==> config.mk <==
export PLATFORM = asap7
export DESIGN_NAME = priority_encoder
export DESIGN_NICKNAME = d
export VERILOG_FILES = /design/src/rtl/priority_encoder.sv
export SDC_FILE = /design/constraint.sdc
export NUM_CORES = 1
export LEC_CHECK = 0
export BUFFER_PORTS_ARGS = -buffer_cell BUFx2_ASAP7_75t_R
export CORE_AREA = 1 1 5.1 5.3
export CORNER = WC
export DETAILED_ROUTE_END_ITERATION = 10
export DIE_AREA = 0 0 6.1 6.3
export PLACE_DENSITY = 0.45
export SLEW_MARGIN = 5
export SYNTH_ARGS = -nofsm -noshare
export SYNTH_HDL_FRONTEND = slang
export SYNTH_SLANG_ARGS = --single-unit
==> constraint.sdc <==
# times in ps, capacitances in fF
create_clock -name clk -period 127 [get_ports clk]
set_input_delay 12.7 -clock clk [delete_from_list [all_inputs] [get_ports clk]]
set_output_delay 12.7 -clock clk [all_outputs]
set_load 5 [all_outputs]
==> src/rtl/priority_encoder.sv <==
// rtl/priority_encoder.sv - registered highest-index-first priority encoder (optional PRI_ENC_ONEHOT_EN adds one-hot grant output)
module priority_encoder #(
    parameter  int IN_W  = 8,
    localparam int OUT_W = $clog2(IN_W)
) (
    input  logic             clk,
    input  logic             rst_n,
    input  logic [IN_W-1:0]  in,
    input  logic             valid,
`ifdef PRI_ENC_ONEHOT_EN
    output logic [IN_W-1:0]  grant,
`endif
    output logic [OUT_W-1:0] out,
    output logic             found
);

    logic [OUT_W-1:0] next_out;
    logic             next_found;
`ifdef PRI_ENC_ONEHOT_EN
    logic [IN_W-1:0]  next_grant;
`endif

    // Search from bit 0 upward so the last set bit seen, the highest index, wins;
    // when valid is low the vector is never examined, so X/Z on it cannot leak out.
    always_comb begin
        next_out   = '0;
        next_found = 1'b0;
`ifdef PRI_ENC_ONEHOT_EN
        next_grant = '0;
`endif
        if (valid) begin
            for (int i = 0; i < IN_W; i++) begin
                if (in[i]) begin
                    next_out   = OUT_W'(i);
                    next_found = 1'b1;
`ifdef PRI_ENC_ONEHOT_EN
                    next_grant    = '0;
                    next_grant[i] = 1'b1;
`endif
                end
            end
        end
    end

    // Capture the encoded result each cycle; reset clears outputs without waiting for clk.
    always_ff @(posedge clk or negedge rst_n) begin
        if (!rst_n) begin
            out   <= '0;
            found <= 1'b0;
`ifdef PRI_ENC_ONEHOT_EN
            grant <= '0;
`endif
        end else begin
            out   <= next_out;
            found <= next_found;
`ifdef PRI_ENC_ONEHOT_EN
            grant <= next_grant;
`endif
        end
    end

endmodule

* Word-level counts from Yosys, hierarchy flattened
Index checks and enable logic that the tools add are counted.
** Cells by class
- Mux-type cells :: 17
** Operators by type and width (count)
- 3-bit 2-to-1 mux :: 7
- 1-bit 2-to-1 mux :: 10
** Word-level totals
- Register bits after elaboration :: 4
- Output and inout port bits :: 4
- Word-level logic and storage cells :: 19

* Logic depth before layout (Yosys ltp)
Gate-level depths: netlist of the first run.
- Word-level depth :: 9
- Gate-level depth with buffers :: 3

* Worst setup path before layout of the first run
No wires, ideal clock.
- Kind :: input port to flip-flop
- Start :: in in[6]
- End :: reg found
- Arrival :: 129.8 ps
- Path slack :: -14.7 ps
- Stages on the path :: 3
- Buffers on the path :: 0
- Cell sequence :: OR2x2 OR3x1 OA21x2
** Between the ends
- Cells in the longest elaborated chain, start to end :: 3
** Ends and longest elaborated chain
- start: declaration :: RTL line 8 : input logic [IN_W-1:0] in,
- 1-bit 2-to-1 mux (2 in series) :: RTL line 33 : if (in[i]) begin
- 1-bit 2-to-1 mux :: RTL line 31 : if (valid) begin
- named net next_found :: RTL line 18 : logic next_found;
- end signal: assignment :: RTL line 55 : found <= next_found;
- end: declaration :: RTL line 14 : output logic found
The timed path passes the listed nets, and every way through them passes these cells.

* Final worst setup path of the first run
- Start :: reg found
- End :: out found
No word-level cell between the ends.

==> out/qor.txt, run 1 <==
Outcome: complete, but fails checks
Failing checks: setup timing
Num CTS Buffers: 3
Place WS: -47.1 ps
Core area: 16.4 um^2
Via density: 3.48
Fin crit share: 1.56
Most frequent cell after synthesis: INVx1
Clock tree buffer depth: 2
Synthesized area: 3.00 um^2
Fraction of layout cells with a size suffix above 1: 0.673
Fin. max-slew vios: 0
Num rows: 15
Post-route insts no fill: 79
H-tree Lvls: 1
Clock network power share: 0.369
Leakage power total: 0.0557 uW
Max VDD drop: 2.67 mV
Primary FF master, synth: DFFASRHQNx1
Worst-Margin Slew: 40.1 ps
CP required: 114 ps
Total Routed Length: 62 um
Leading area contributor after synthesis: DFFASRHQNx1
Placed insts: 73
Pint: 56.7 uW
Die height: 6.30 um
IO Pins: 15
Seq cells post-synth: 4
Mapped Avg Cell Area: 0.125 um^2
Die Footprint: 38.4 um^2
Reg power frac: 0.328
Critical path launch point type: flop
Die W: 6.10 um
Final WS setup: -71.5 ps
Hold Crit Depth: 2
Fin. Hold Viols: 0
Nature of the critical path endpoint: primary output
Max cap viols: 0
Ant. Diodes: 0
Port-buffer cells: 14
Max-slew headroom: 0.875
Register area share after synthesis: 0.505
Top post-synthesis cells by area: DFFASRHQNx1 50%, INVx1 12%, OA21x2 6.8%
Drt drc: 0
Worst hold path class: in2reg
Layout area overhead: 99.5%
Routed via count: 275
Cells after synthesis: 24
Clock tree from TritonCTS: built
GR Overflow Total: 0
Hold Path End: out[0]$_DFF_PN0_
Global Route Usage Sum: 0.0247
Largest fanout on the critical path: 1
CTS sink cnt: 4
Tmin final: 198 ps
Starting Density: 0.183
PD cells: 13300 nW/um^2
Nets: 62
Fillers: 96
Warnings, synthesis: 1
Synth cell types: 12
Hold Path Origin: valid
Switch Pwr: 22.8 uW
Sum Neg Setup Slack: -285 ps
Cell area after layout: 5.99 um^2
First-pass GRT wire length: 112 um
Post-CTS setup-driven buffer insertion count: 0
Unrepaired setup endpoints after global routing: true
Final setup viols: 4
Kind of critical path: reg2out
HPWL after detailed placement: 57 um
Number of global-route vias before repair: 292
Pin count of the biggest net entering global routing: 5
Sw frac: 0.286
DRT Pass-1 Iters: 2
Number of routed nets with antenna violations: 0
Commonest cells post-synth: 8 x INVx1, 4 x DFFASRHQNx1, 2 x AND3x1, 2 x OA21x2
Routability-driven placement congestion ratio: 0.475
Post-synth ARST share: 1.00
Comb power frac: 0.303
CP Data Arrival Time: 186 ps
DR iter-0 viols: 6
CTS clk-pin slew, worst paths: 14 ps
Total Power: 79.6 uW
Post-placement cell area: 5.26 um^2
Fmax: 5.04 GHz
Synth top area share: 0.505
Root buf cell: BUFx2
Routed length per placed instance: 0.785 um
registers in the layout (all words and copies together) (netlist names):
register  cells
found         1
out           3
worst max-delay path, stage by stage (launching register included):
cell	delay, ps
DFFASRHQNx1	89
INVx2	18
BUFx6f	29
power by group through the flow:
stage,Combinational [uW],Clock (uW),Sequential [uW]
5_1_grt,25.3,32.2,26.2
4_1_cts,23.9,30.1,26.1
3_3_place_gp,19.8,0,26.4
2_1_floorplan,10.4,0,26.4
6_report,24.1,29.4,26.1
3_5_place_dp,19.9,0,26.4
layout by cell type, fill, tap and decap left out:
cell | synthesis | routed
OR4x1 | 1 | 1
AND2x2 | 1 | 1
AND3x1 | 2 | 2
OA21x2 | 2 | 2
INVx2 | 0 | 6
BUFx6f | 0 | 4
DFFASRHQNx1 | 4 | 4
TIEHIx1 | 1 | 4
OA211x2 | 1 | 1
OR2x2 | 1 | 1
INVx1 | 8 | 2
AO21x1 | 1 | 1
AO221x1 | 1 | 1
BUFx2 | 0 | 18
OR3x1 | 1 | 1
kinds of logic after synthesis:
family,after synthesis,share of synthesized area
compound gates,5,0.184
other cells,1,0.0146
simple gates,6,0.180
flops,4,0.505
buf+inv,8,0.117
worst max-delay path by stage:
| stage | startpoint | end | slack, ps | cells past startpoint |
|---|---|---|---|---|
| final | found$_DFF_PN0_ | found | -71 | 2 |
| after global routing | found$_DFF_PN0_ | found | -80 | 2 |
| after CTS | out[0]$_DFF_PN0_ | out[0] | -73 | 2 |
| after detailed placement | in[6] | found$_DFF_PN0_ | -47 | 4 |
| after global placement | in[6] | found$_DFF_PN0_ | -45 | 4 |
| after floorplan | in[6] | found$_DFF_PN0_ | -11 | 3 |
layout make-up:
type                       instances  area, um^2  share of cell area
sequential                         4        1.52               0.253
timing repair buffer              19        1.68               0.280
clock buffer                       3       0.219              0.0365
tie                                4       0.175              0.0292
multi-input combinational         11        1.09               0.182
tap                               30       0.875               0.146
inverter                           8       0.437              0.0730
routing by layer:
metal / GRT usage / up-vias / routed length, um
M6: 0 / 0 / 0
M2: 0.0381 / 129 / 20
M3: 0.0374 / 20 / 23
M1: - / 122 / -
M5: 0.0294 / 0 / 5
M7: 0 / - / 0
M4: 0.0206 / 4 / 13
metrics by stage:
stage	util	hold WS (ps)
3_5_place_dp	0.321	8.58
3_3_place_gp	0.321	8.88
5_1_grt	0.365	11.2
2_1_floorplan	-	-15.5
4_1_cts	0.361	0.288
6_report	0.365	12.3
repair_timing:
action,CTS,global route
endpoints found under the hold margin,4,4
resized for setup,12,0
endpoints found under the setup margin,4,4
hold buffers,2,1
(Power assumes the default switching activity.)
==> inputs of run 2 (changes only) <==
RECOVER_POWER = 100   (was default)
==> run 2 against run 1 <==
Net effect:
- core utilization decreased by 0.089 points
- non-clock buffer count unchanged
- sequential power about the same
- sequential cell count unchanged
- critical endpoint unchanged
- cell area decreased by 0.24%
- cell count unchanged
- critical path type unchanged
- clock-buffer cell count unchanged
- worst hold slack unchanged
- the run still ends with setup timing unresolved
- wire length unchanged
==> out/qor.txt, run 2 (same netlist as run 1, synthesis figures left out) <==
Outcome: complete, but fails checks (unchanged)
Layout area overhead: 99.1% (was 99.5%)
Final setup viols: 4 (unchanged)
M2 wire length: 20 um (unchanged)
Drt drc: 0 (unchanged)
CP required: 114 ps (about the same)
Fraction of layout cells with a size suffix above 1: 0.653 (was 0.673)
Cell area after layout: 5.98 um^2 (was 5.99 um^2)
First-pass GRT wire length: 112 um (unchanged)
PD cells: 13300 nW/um^2 (about the same)
Core area: 16.4 um^2 (unchanged)
Commonest non-fill, non-tap cell in the layout: BUFx2 (unchanged)
GR Overflow Total: 0 (unchanged)
Unrepaired setup endpoints after global routing: true (unchanged)
Fin. Hold Viols: 0 (unchanged)
DR iter-0 viols: 6 (unchanged)
Post-route insts no fill: 79 (unchanged)
CP Data Arrival Time: 186 ps (about the same)
CTS clk-pin slew, worst paths: 14 ps (about the same)
Routed via count: 275 (unchanged)
Sequential cell area: 1.52 um^2 (unchanged)
Switch Pwr: 22.7 uW (was 22.8 uW)
Leakage power total: 0.0554 uW (was 0.0557 uW)
Root buf cell: BUFx2 (unchanged)
Die height: 6.30 um (unchanged)
Total Routed Length: 62 um (unchanged)
Num rows: 15 (unchanged)
Fin. max-slew vios: 0 (unchanged)
Num CTS Buffers: 3 (unchanged)
Kind of critical path: reg2out (unchanged)
Worst hold path class: in2reg (unchanged)
Fillers: 97 (was 96)
Port-buffer cells: 14 (unchanged)
Ant. Diodes: 0 (unchanged)
Comb power frac: 0.302 (was 0.303)
HPWL after detailed placement: 57 um (unchanged)
Die W: 6.10 um (unchanged)
Final WS setup: -71.5 ps (unchanged)
Starting Density: 0.183 (unchanged)
Fmax: 5.04 GHz (unchanged)
CTS sink cnt: 4 (unchanged)
Worst-Margin Slew: 40.1 ps (unchanged)
Number of global-route vias before repair: 292 (unchanged)
Nature of the critical path endpoint: primary output (unchanged)
Total Power: 79.4 uW (was 79.6 uW)
Post-placement cell area: 5.26 um^2 (unchanged)
Regs by FF count: out x3, found x1 (unchanged)
Failing checks: setup timing (unchanged)
Post-CTS setup-driven buffer insertion count: 0 (unchanged)
Placed insts: 73 (unchanged)
Reg power frac: 0.328 (about the same)
Die Footprint: 38.4 um^2 (unchanged)
Hold Crit Depth: 2 (unchanged)
Number of routed nets with antenna violations: 0 (unchanged)
Most frequent cells in the layout: 18 x BUFx2, 5 x INVx2, 4 x DFFASRHQNx1, 4 x TIEHIx1, 4 x BUFx6f (was 18 x BUFx2, 6 x INVx2, 4 x DFFASRHQNx1, 4 x TIEHIx1, 4 x BUFx6f)
H-tree Lvls: 1 (unchanged)
IO Pins: 15 (unchanged)
Max cap viols: 0 (unchanged)
Routability-driven placement congestion ratio: 0.475 (unchanged)
Via density: 3.48 (unchanged)
Tmin final: 198 ps (unchanged)
Max-slew headroom: 0.875 (unchanged)
WL M3: 23 um (unchanged)
Nets: 62 (unchanged)
Reg with most FFs: out (unchanged)
Clock tree from TritonCTS: built (unchanged)
M4 Wirelength: 13 um (unchanged)
Multi-input gate area: 1.09 um^2 (unchanged)
Routed length per placed instance: 0.785 um (unchanged)
Max VDD drop: 2.57 mV (was 2.67 mV)
Sw frac: 0.286 (about the same)
Fin crit share: 1.56 (unchanged)
DRT Pass-1 Iters: 2 (unchanged)
Largest fanout on the critical path: 1 (unchanged)
Clock network power share: 0.369 (about the same)
Critical path launch point type: flop (unchanged)
Global Route Usage Sum: 0.0247 (unchanged)
Clock tree buffer depth: 2 (unchanged)
Max reg flops: 3 (unchanged)
Pint: 56.7 uW (about the same)
Pin count of the biggest net entering global routing: 5 (unchanged)
-- run 2: timing repair --
action / CTS / global route
gates cloned: 0 / 0
setup endpoints to repair: 4 / 4
hold endpoints to repair: 4 / 4
pin swaps: 0 / 0
resized for setup: 12 / 0
hold buffers: 2 / 1
-- run 2: area by class of cell --
cell class / count / area share
Multi-Input combinational cell: 11 / 0.183
Timing Repair Buffer: 19 / 0.280
Tap cell: 30 / 0.146
Clock buffer: 3 / 0.0366
Inverter: 8 / 0.0707
Sequential cell: 4 / 0.254
Tie cell: 4 / 0.0293
-- run 2: worst max-delay path, cell delays in order, from the launching register on --
cell         delay (ps)
DFFASRHQNx1          89
INVx2                18
BUFx6f               29
-- run 2: worst paths after layout --
path                                 start                to  slack, ps
worst max-delay path       found$_DFF_PN0_             found        -71
worst min-delay path                 valid  out[0]$_DFF_PN0_         12
max in group asynchronous            rst_n  out[0]$_DFF_PN0_         87
min in group asynchronous            rst_n   found$_DFF_PN0_         23
-- run 2: power groups by stage --
stage | combinational, uW | clock (uW) | sequential (uW)
3_3_place_gp | 19.8 | 0 | 26.4
2_1_floorplan | 10.4 | 0 | 26.4
3_5_place_dp | 19.9 | 0 | 26.4
4_1_cts | 23.9 | 30.1 | 26.1
5_1_grt | 25.2 | 32.2 | 26.2
6_report | 24.0 | 29.4 | 26.1
-- run 2: metrics by stage --
step                      hold WS [ps]  TNS (ps)   util  worst slack [ps]
after global placement            8.88      -249  0.321             -44.8
after global routing              11.2      -317  0.364             -80.2
after floorplan                  -15.5     -28.6      -             -11.2
after CTS                        0.288      -290  0.361             -72.9
after detailed placement          8.58      -256  0.321             -47.1
final                             12.3      -285  0.364             -71.5
-- run 2: layer usage --
metal | global-route usage | part of all wire
M6 | 0 | 0
M4 | 0.0206 | 0.21
M7 | 0 | 0
M3 | 0.0374 | 0.37
M2 | 0.0381 | 0.32
M5 | 0.0294 | 0.081
==> inputs of run 3 (changes only) <==
--- a/config.mk
+++ b/config.mk
@@ -11,7 +11,8 @@
 export DETAILED_ROUTE_END_ITERATION = 10
 export DIE_AREA = 0 0 6.1 6.3
+export MAX_ROUTING_LAYER = M5
 export PLACE_DENSITY = 0.45
 export RECOVER_POWER = 100
-export SLEW_MARGIN = 5
+export SLEW_MARGIN = 25
 export SYNTH_ARGS = -nofsm -noshare
 export SYNTH_HDL_FRONTEND = slang
==> constraint.sdc (replaced) <==
# times in ps, capacitances in fF
create_clock -name clk -period 127 [get_ports clk]
set_input_delay 12.7 -clock clk [delete_from_list [all_inputs] [get_ports clk]]
set_output_delay 12.7 -clock clk [all_outputs]
set_load 0.5 [all_outputs]
==> run 3 against run 2 <==
Net effect:
- the flow still finishes with violations (setup timing)
- clock-buffer cell count did not move
- sequential share of layout area rose by 1.6 points
- sequential cell count did not move
- sequential power fell by 2%
- cell area fell by 6.1%
- critical path type unchanged
- largest power group unchanged
==> out/qor.txt, run 3 (same netlist as run 1, synthesis figures left out) <==
Num rows: 15 (unchanged)
Nets: 61 (was 62)
Max VDD drop: 2.88 mV (was 2.57 mV)
Multi-input gate area: 1.09 um^2 (unchanged)
Fin crit share: 1.47 (was 1.56)
Total Power: 71.6 uW (was 79.4 uW)
Failing checks: setup timing (unchanged)
M4 Wirelength: 12 um (was 13 um)
Tmin final: 187 ps (was 198 ps)
Reg with most FFs: out (unchanged)
Die W: 6.10 um (unchanged)
Starting Density: 0.183 (unchanged)
Source of the critical timing path: found$_DFF_PN0_ (unchanged)
CTS sink cnt: 4 (unchanged)
Cell area after layout: 5.61 um^2 (was 5.98 um^2)
Commonest non-fill, non-tap cell in the layout: BUFx2 (unchanged)
Max reg flops: 3 (unchanged)
PD cells: 12800 nW/um^2 (was 13300 nW/um^2)
M2 wire length: 21 um (was 20 um)
Sequential cell area: 1.52 um^2 (unchanged)
Pint: 54.2 uW (was 56.7 uW)
Worst hold path class: in2async (was in2reg)
Fmax: 5.35 GHz (was 5.04 GHz)
Post-route insts no fill: 78 (was 79)
Num CTS Buffers: 3 (unchanged)
Most frequent cells in the layout: 17 x BUFx2, 7 x INVx1, 4 x DFFASRHQNx1, 4 x TIEHIx1, 4 x BUFx3 (was 18 x BUFx2, 5 x INVx2, 4 x DFFASRHQNx1, 4 x TIEHIx1, 4 x BUFx6f)
Port-buffer cells: 14 (unchanged)
H-tree Lvls: 1 (unchanged)
Root buf cell: BUFx2 (unchanged)
Die Footprint: 38.4 um^2 (unchanged)
DR iter-0 viols: 0 (was 6)
Pin count of the biggest net entering global routing: 5 (unchanged)
GR Overflow Total: 0 (unchanged)
Max cap viols: 0 (unchanged)
Total Routed Length: 58 um (was 62 um)
Clock network power share: 0.402 (was 0.369)
Post-placement cell area: 5.21 um^2 (was 5.26 um^2)
Nature of the critical path endpoint: primary output (unchanged)
Via density: 3.59 (was 3.48)
Fin. max-slew vios: 0 (unchanged)
Max-slew headroom: 0.896 (was 0.875)
Routed via count: 280 (was 275)
Kind of critical path: reg2out (unchanged)
Worst-Margin Slew: 33.3 ps (was 40.1 ps)
Core area: 16.4 um^2 (unchanged)
First-pass GRT wire length: 100 um (was 112 um)
Fraction of layout cells with a size suffix above 1: 0.563 (was 0.653)
Routability-driven placement congestion ratio: 0.508 (was 0.475)
Fin. Hold Viols: 0 (unchanged)
Clock tree from TritonCTS: built (unchanged)
Number of global-route vias before repair: 284 (was 292)
Reg power frac: 0.359 (was 0.328)
CTS clk-pin slew, worst paths: 14 ps (about the same)
IO Pins: 15 (unchanged)
Critical path launch point type: flop (unchanged)
Ant. Diodes: 0 (unchanged)
CP required: 114 ps (about the same)
Leakage power total: 0.0468 uW (was 0.0554 uW)
Placed insts: 73 (unchanged)
Final WS setup: -59.9 ps (was -71.5 ps)
Switch Pwr: 17.4 uW (was 22.7 uW)
Outcome: complete, but fails checks (unchanged)
Die height: 6.30 um (unchanged)
Routed length per placed instance: 0.744 um (was 0.785 um)
HPWL after detailed placement: 53.9 um (was 57 um)
Drt drc: 0 (unchanged)
WL M3: 22 um (was 23 um)
Global Route Usage Sum: 0.0288 (was 0.0247)
Final setup viols: 4 (unchanged)
Hold slack: 1.34 ps (was 12.3 ps)
DRT Pass-1 Iters: 1 (was 2)
Unrepaired setup endpoints after global routing: true (unchanged)
Clock tree buffer depth: 2 (unchanged)
Sum Neg Setup Slack: -237 ps (was -285 ps)
Comb power frac: 0.239 (was 0.302)
Layout area overhead: 86.9% (was 99.1%)
Fillers: 94 (was 97)
Regs by FF count: out x3, found x1 (unchanged)
Number of routed nets with antenna violations: 0 (unchanged)
Sw frac: 0.243 (was 0.286)
CP Data Arrival Time: 174 ps (was 186 ps)
Largest fanout on the critical path: 1 (unchanged)
==> run 3: changes by cell type in the layout (fill, tap and decap cells not counted) <==
| cell | previous run | this run |
|---|---|---|
| BUFx2 | 18 | 17 |
| BUFx3 | 0 | 4 |
| BUFx6f | 4 | 0 |
| INVx1 | 3 | 7 |
| INVx2 | 5 | 1 |
==> run 3: cell type report <==
cell class	instances	area share
clock buffers	3	0.0390
inverters	8	0.0649
multi-input cells	11	0.195
flip-flops and latches	4	0.270
well taps	30	0.156
tie cells	4	0.0312
repair buffers	18	0.244
==> run 3: timing repair <==
action | CTS | global route
setup endpoints to repair | 4 | 4
hold buffers | 2 | 0
resized for setup | 4 | 0
hold endpoints to repair | 4 | 0
setup buffers | 0 | 0
==> run 3: routing by layer <==
layer  GRT usage  share of wire  vias to the layer above
M1             -              -                      120
M2        0.0442           0.36                      134
M3        0.0285           0.38                       21
M4        0.0149           0.21                        5
M5        0.0261          0.034                        0
M6             -              0                        0
M7             -              0                        -
==> run 3: worst max-delay path, stage by stage (launching register included) <==
cell	delay, ps
DFFASRHQNx1	83
INVx1	18
BUFx3	25
==> run 3: stage by stage <==
step | util | setup slack [ps]
2_1_floorplan | - | -11.2
3_3_place_gp | 0.317 | -45.4
3_5_place_dp | 0.317 | -46.1
4_1_cts | 0.343 | -61.7
5_1_grt | 0.342 | -67.1
6_report | 0.342 | -59.9
==> run 3: worst paths after layout <==
path / endpoint / slack (ps)
max: found / -60
min: out[1]$_DFF_PN0_ / 1
max in group asynchronous: out[2]$_DFF_PN0_ / 110
min in group clk: out[0]$_DFF_PN0_ / 12
==> run 3: power by group through the flow <==
| stage | sequential [uW] | combinational [uW] | clock (uW) |
|---|---|---|---|
| 6_report | 25.7 | 17.1 | 28.8 |
| 5_1_grt | 25.7 | 18.3 | 30.4 |
| 4_1_cts | 25.7 | 17.4 | 29.5 |
| 3_5_place_dp | 26.0 | 15.8 | 0 |
| 3_3_place_gp | 26.0 | 15.9 | 0 |
| 2_1_floorplan | 26.0 | 6.57 | 0 |
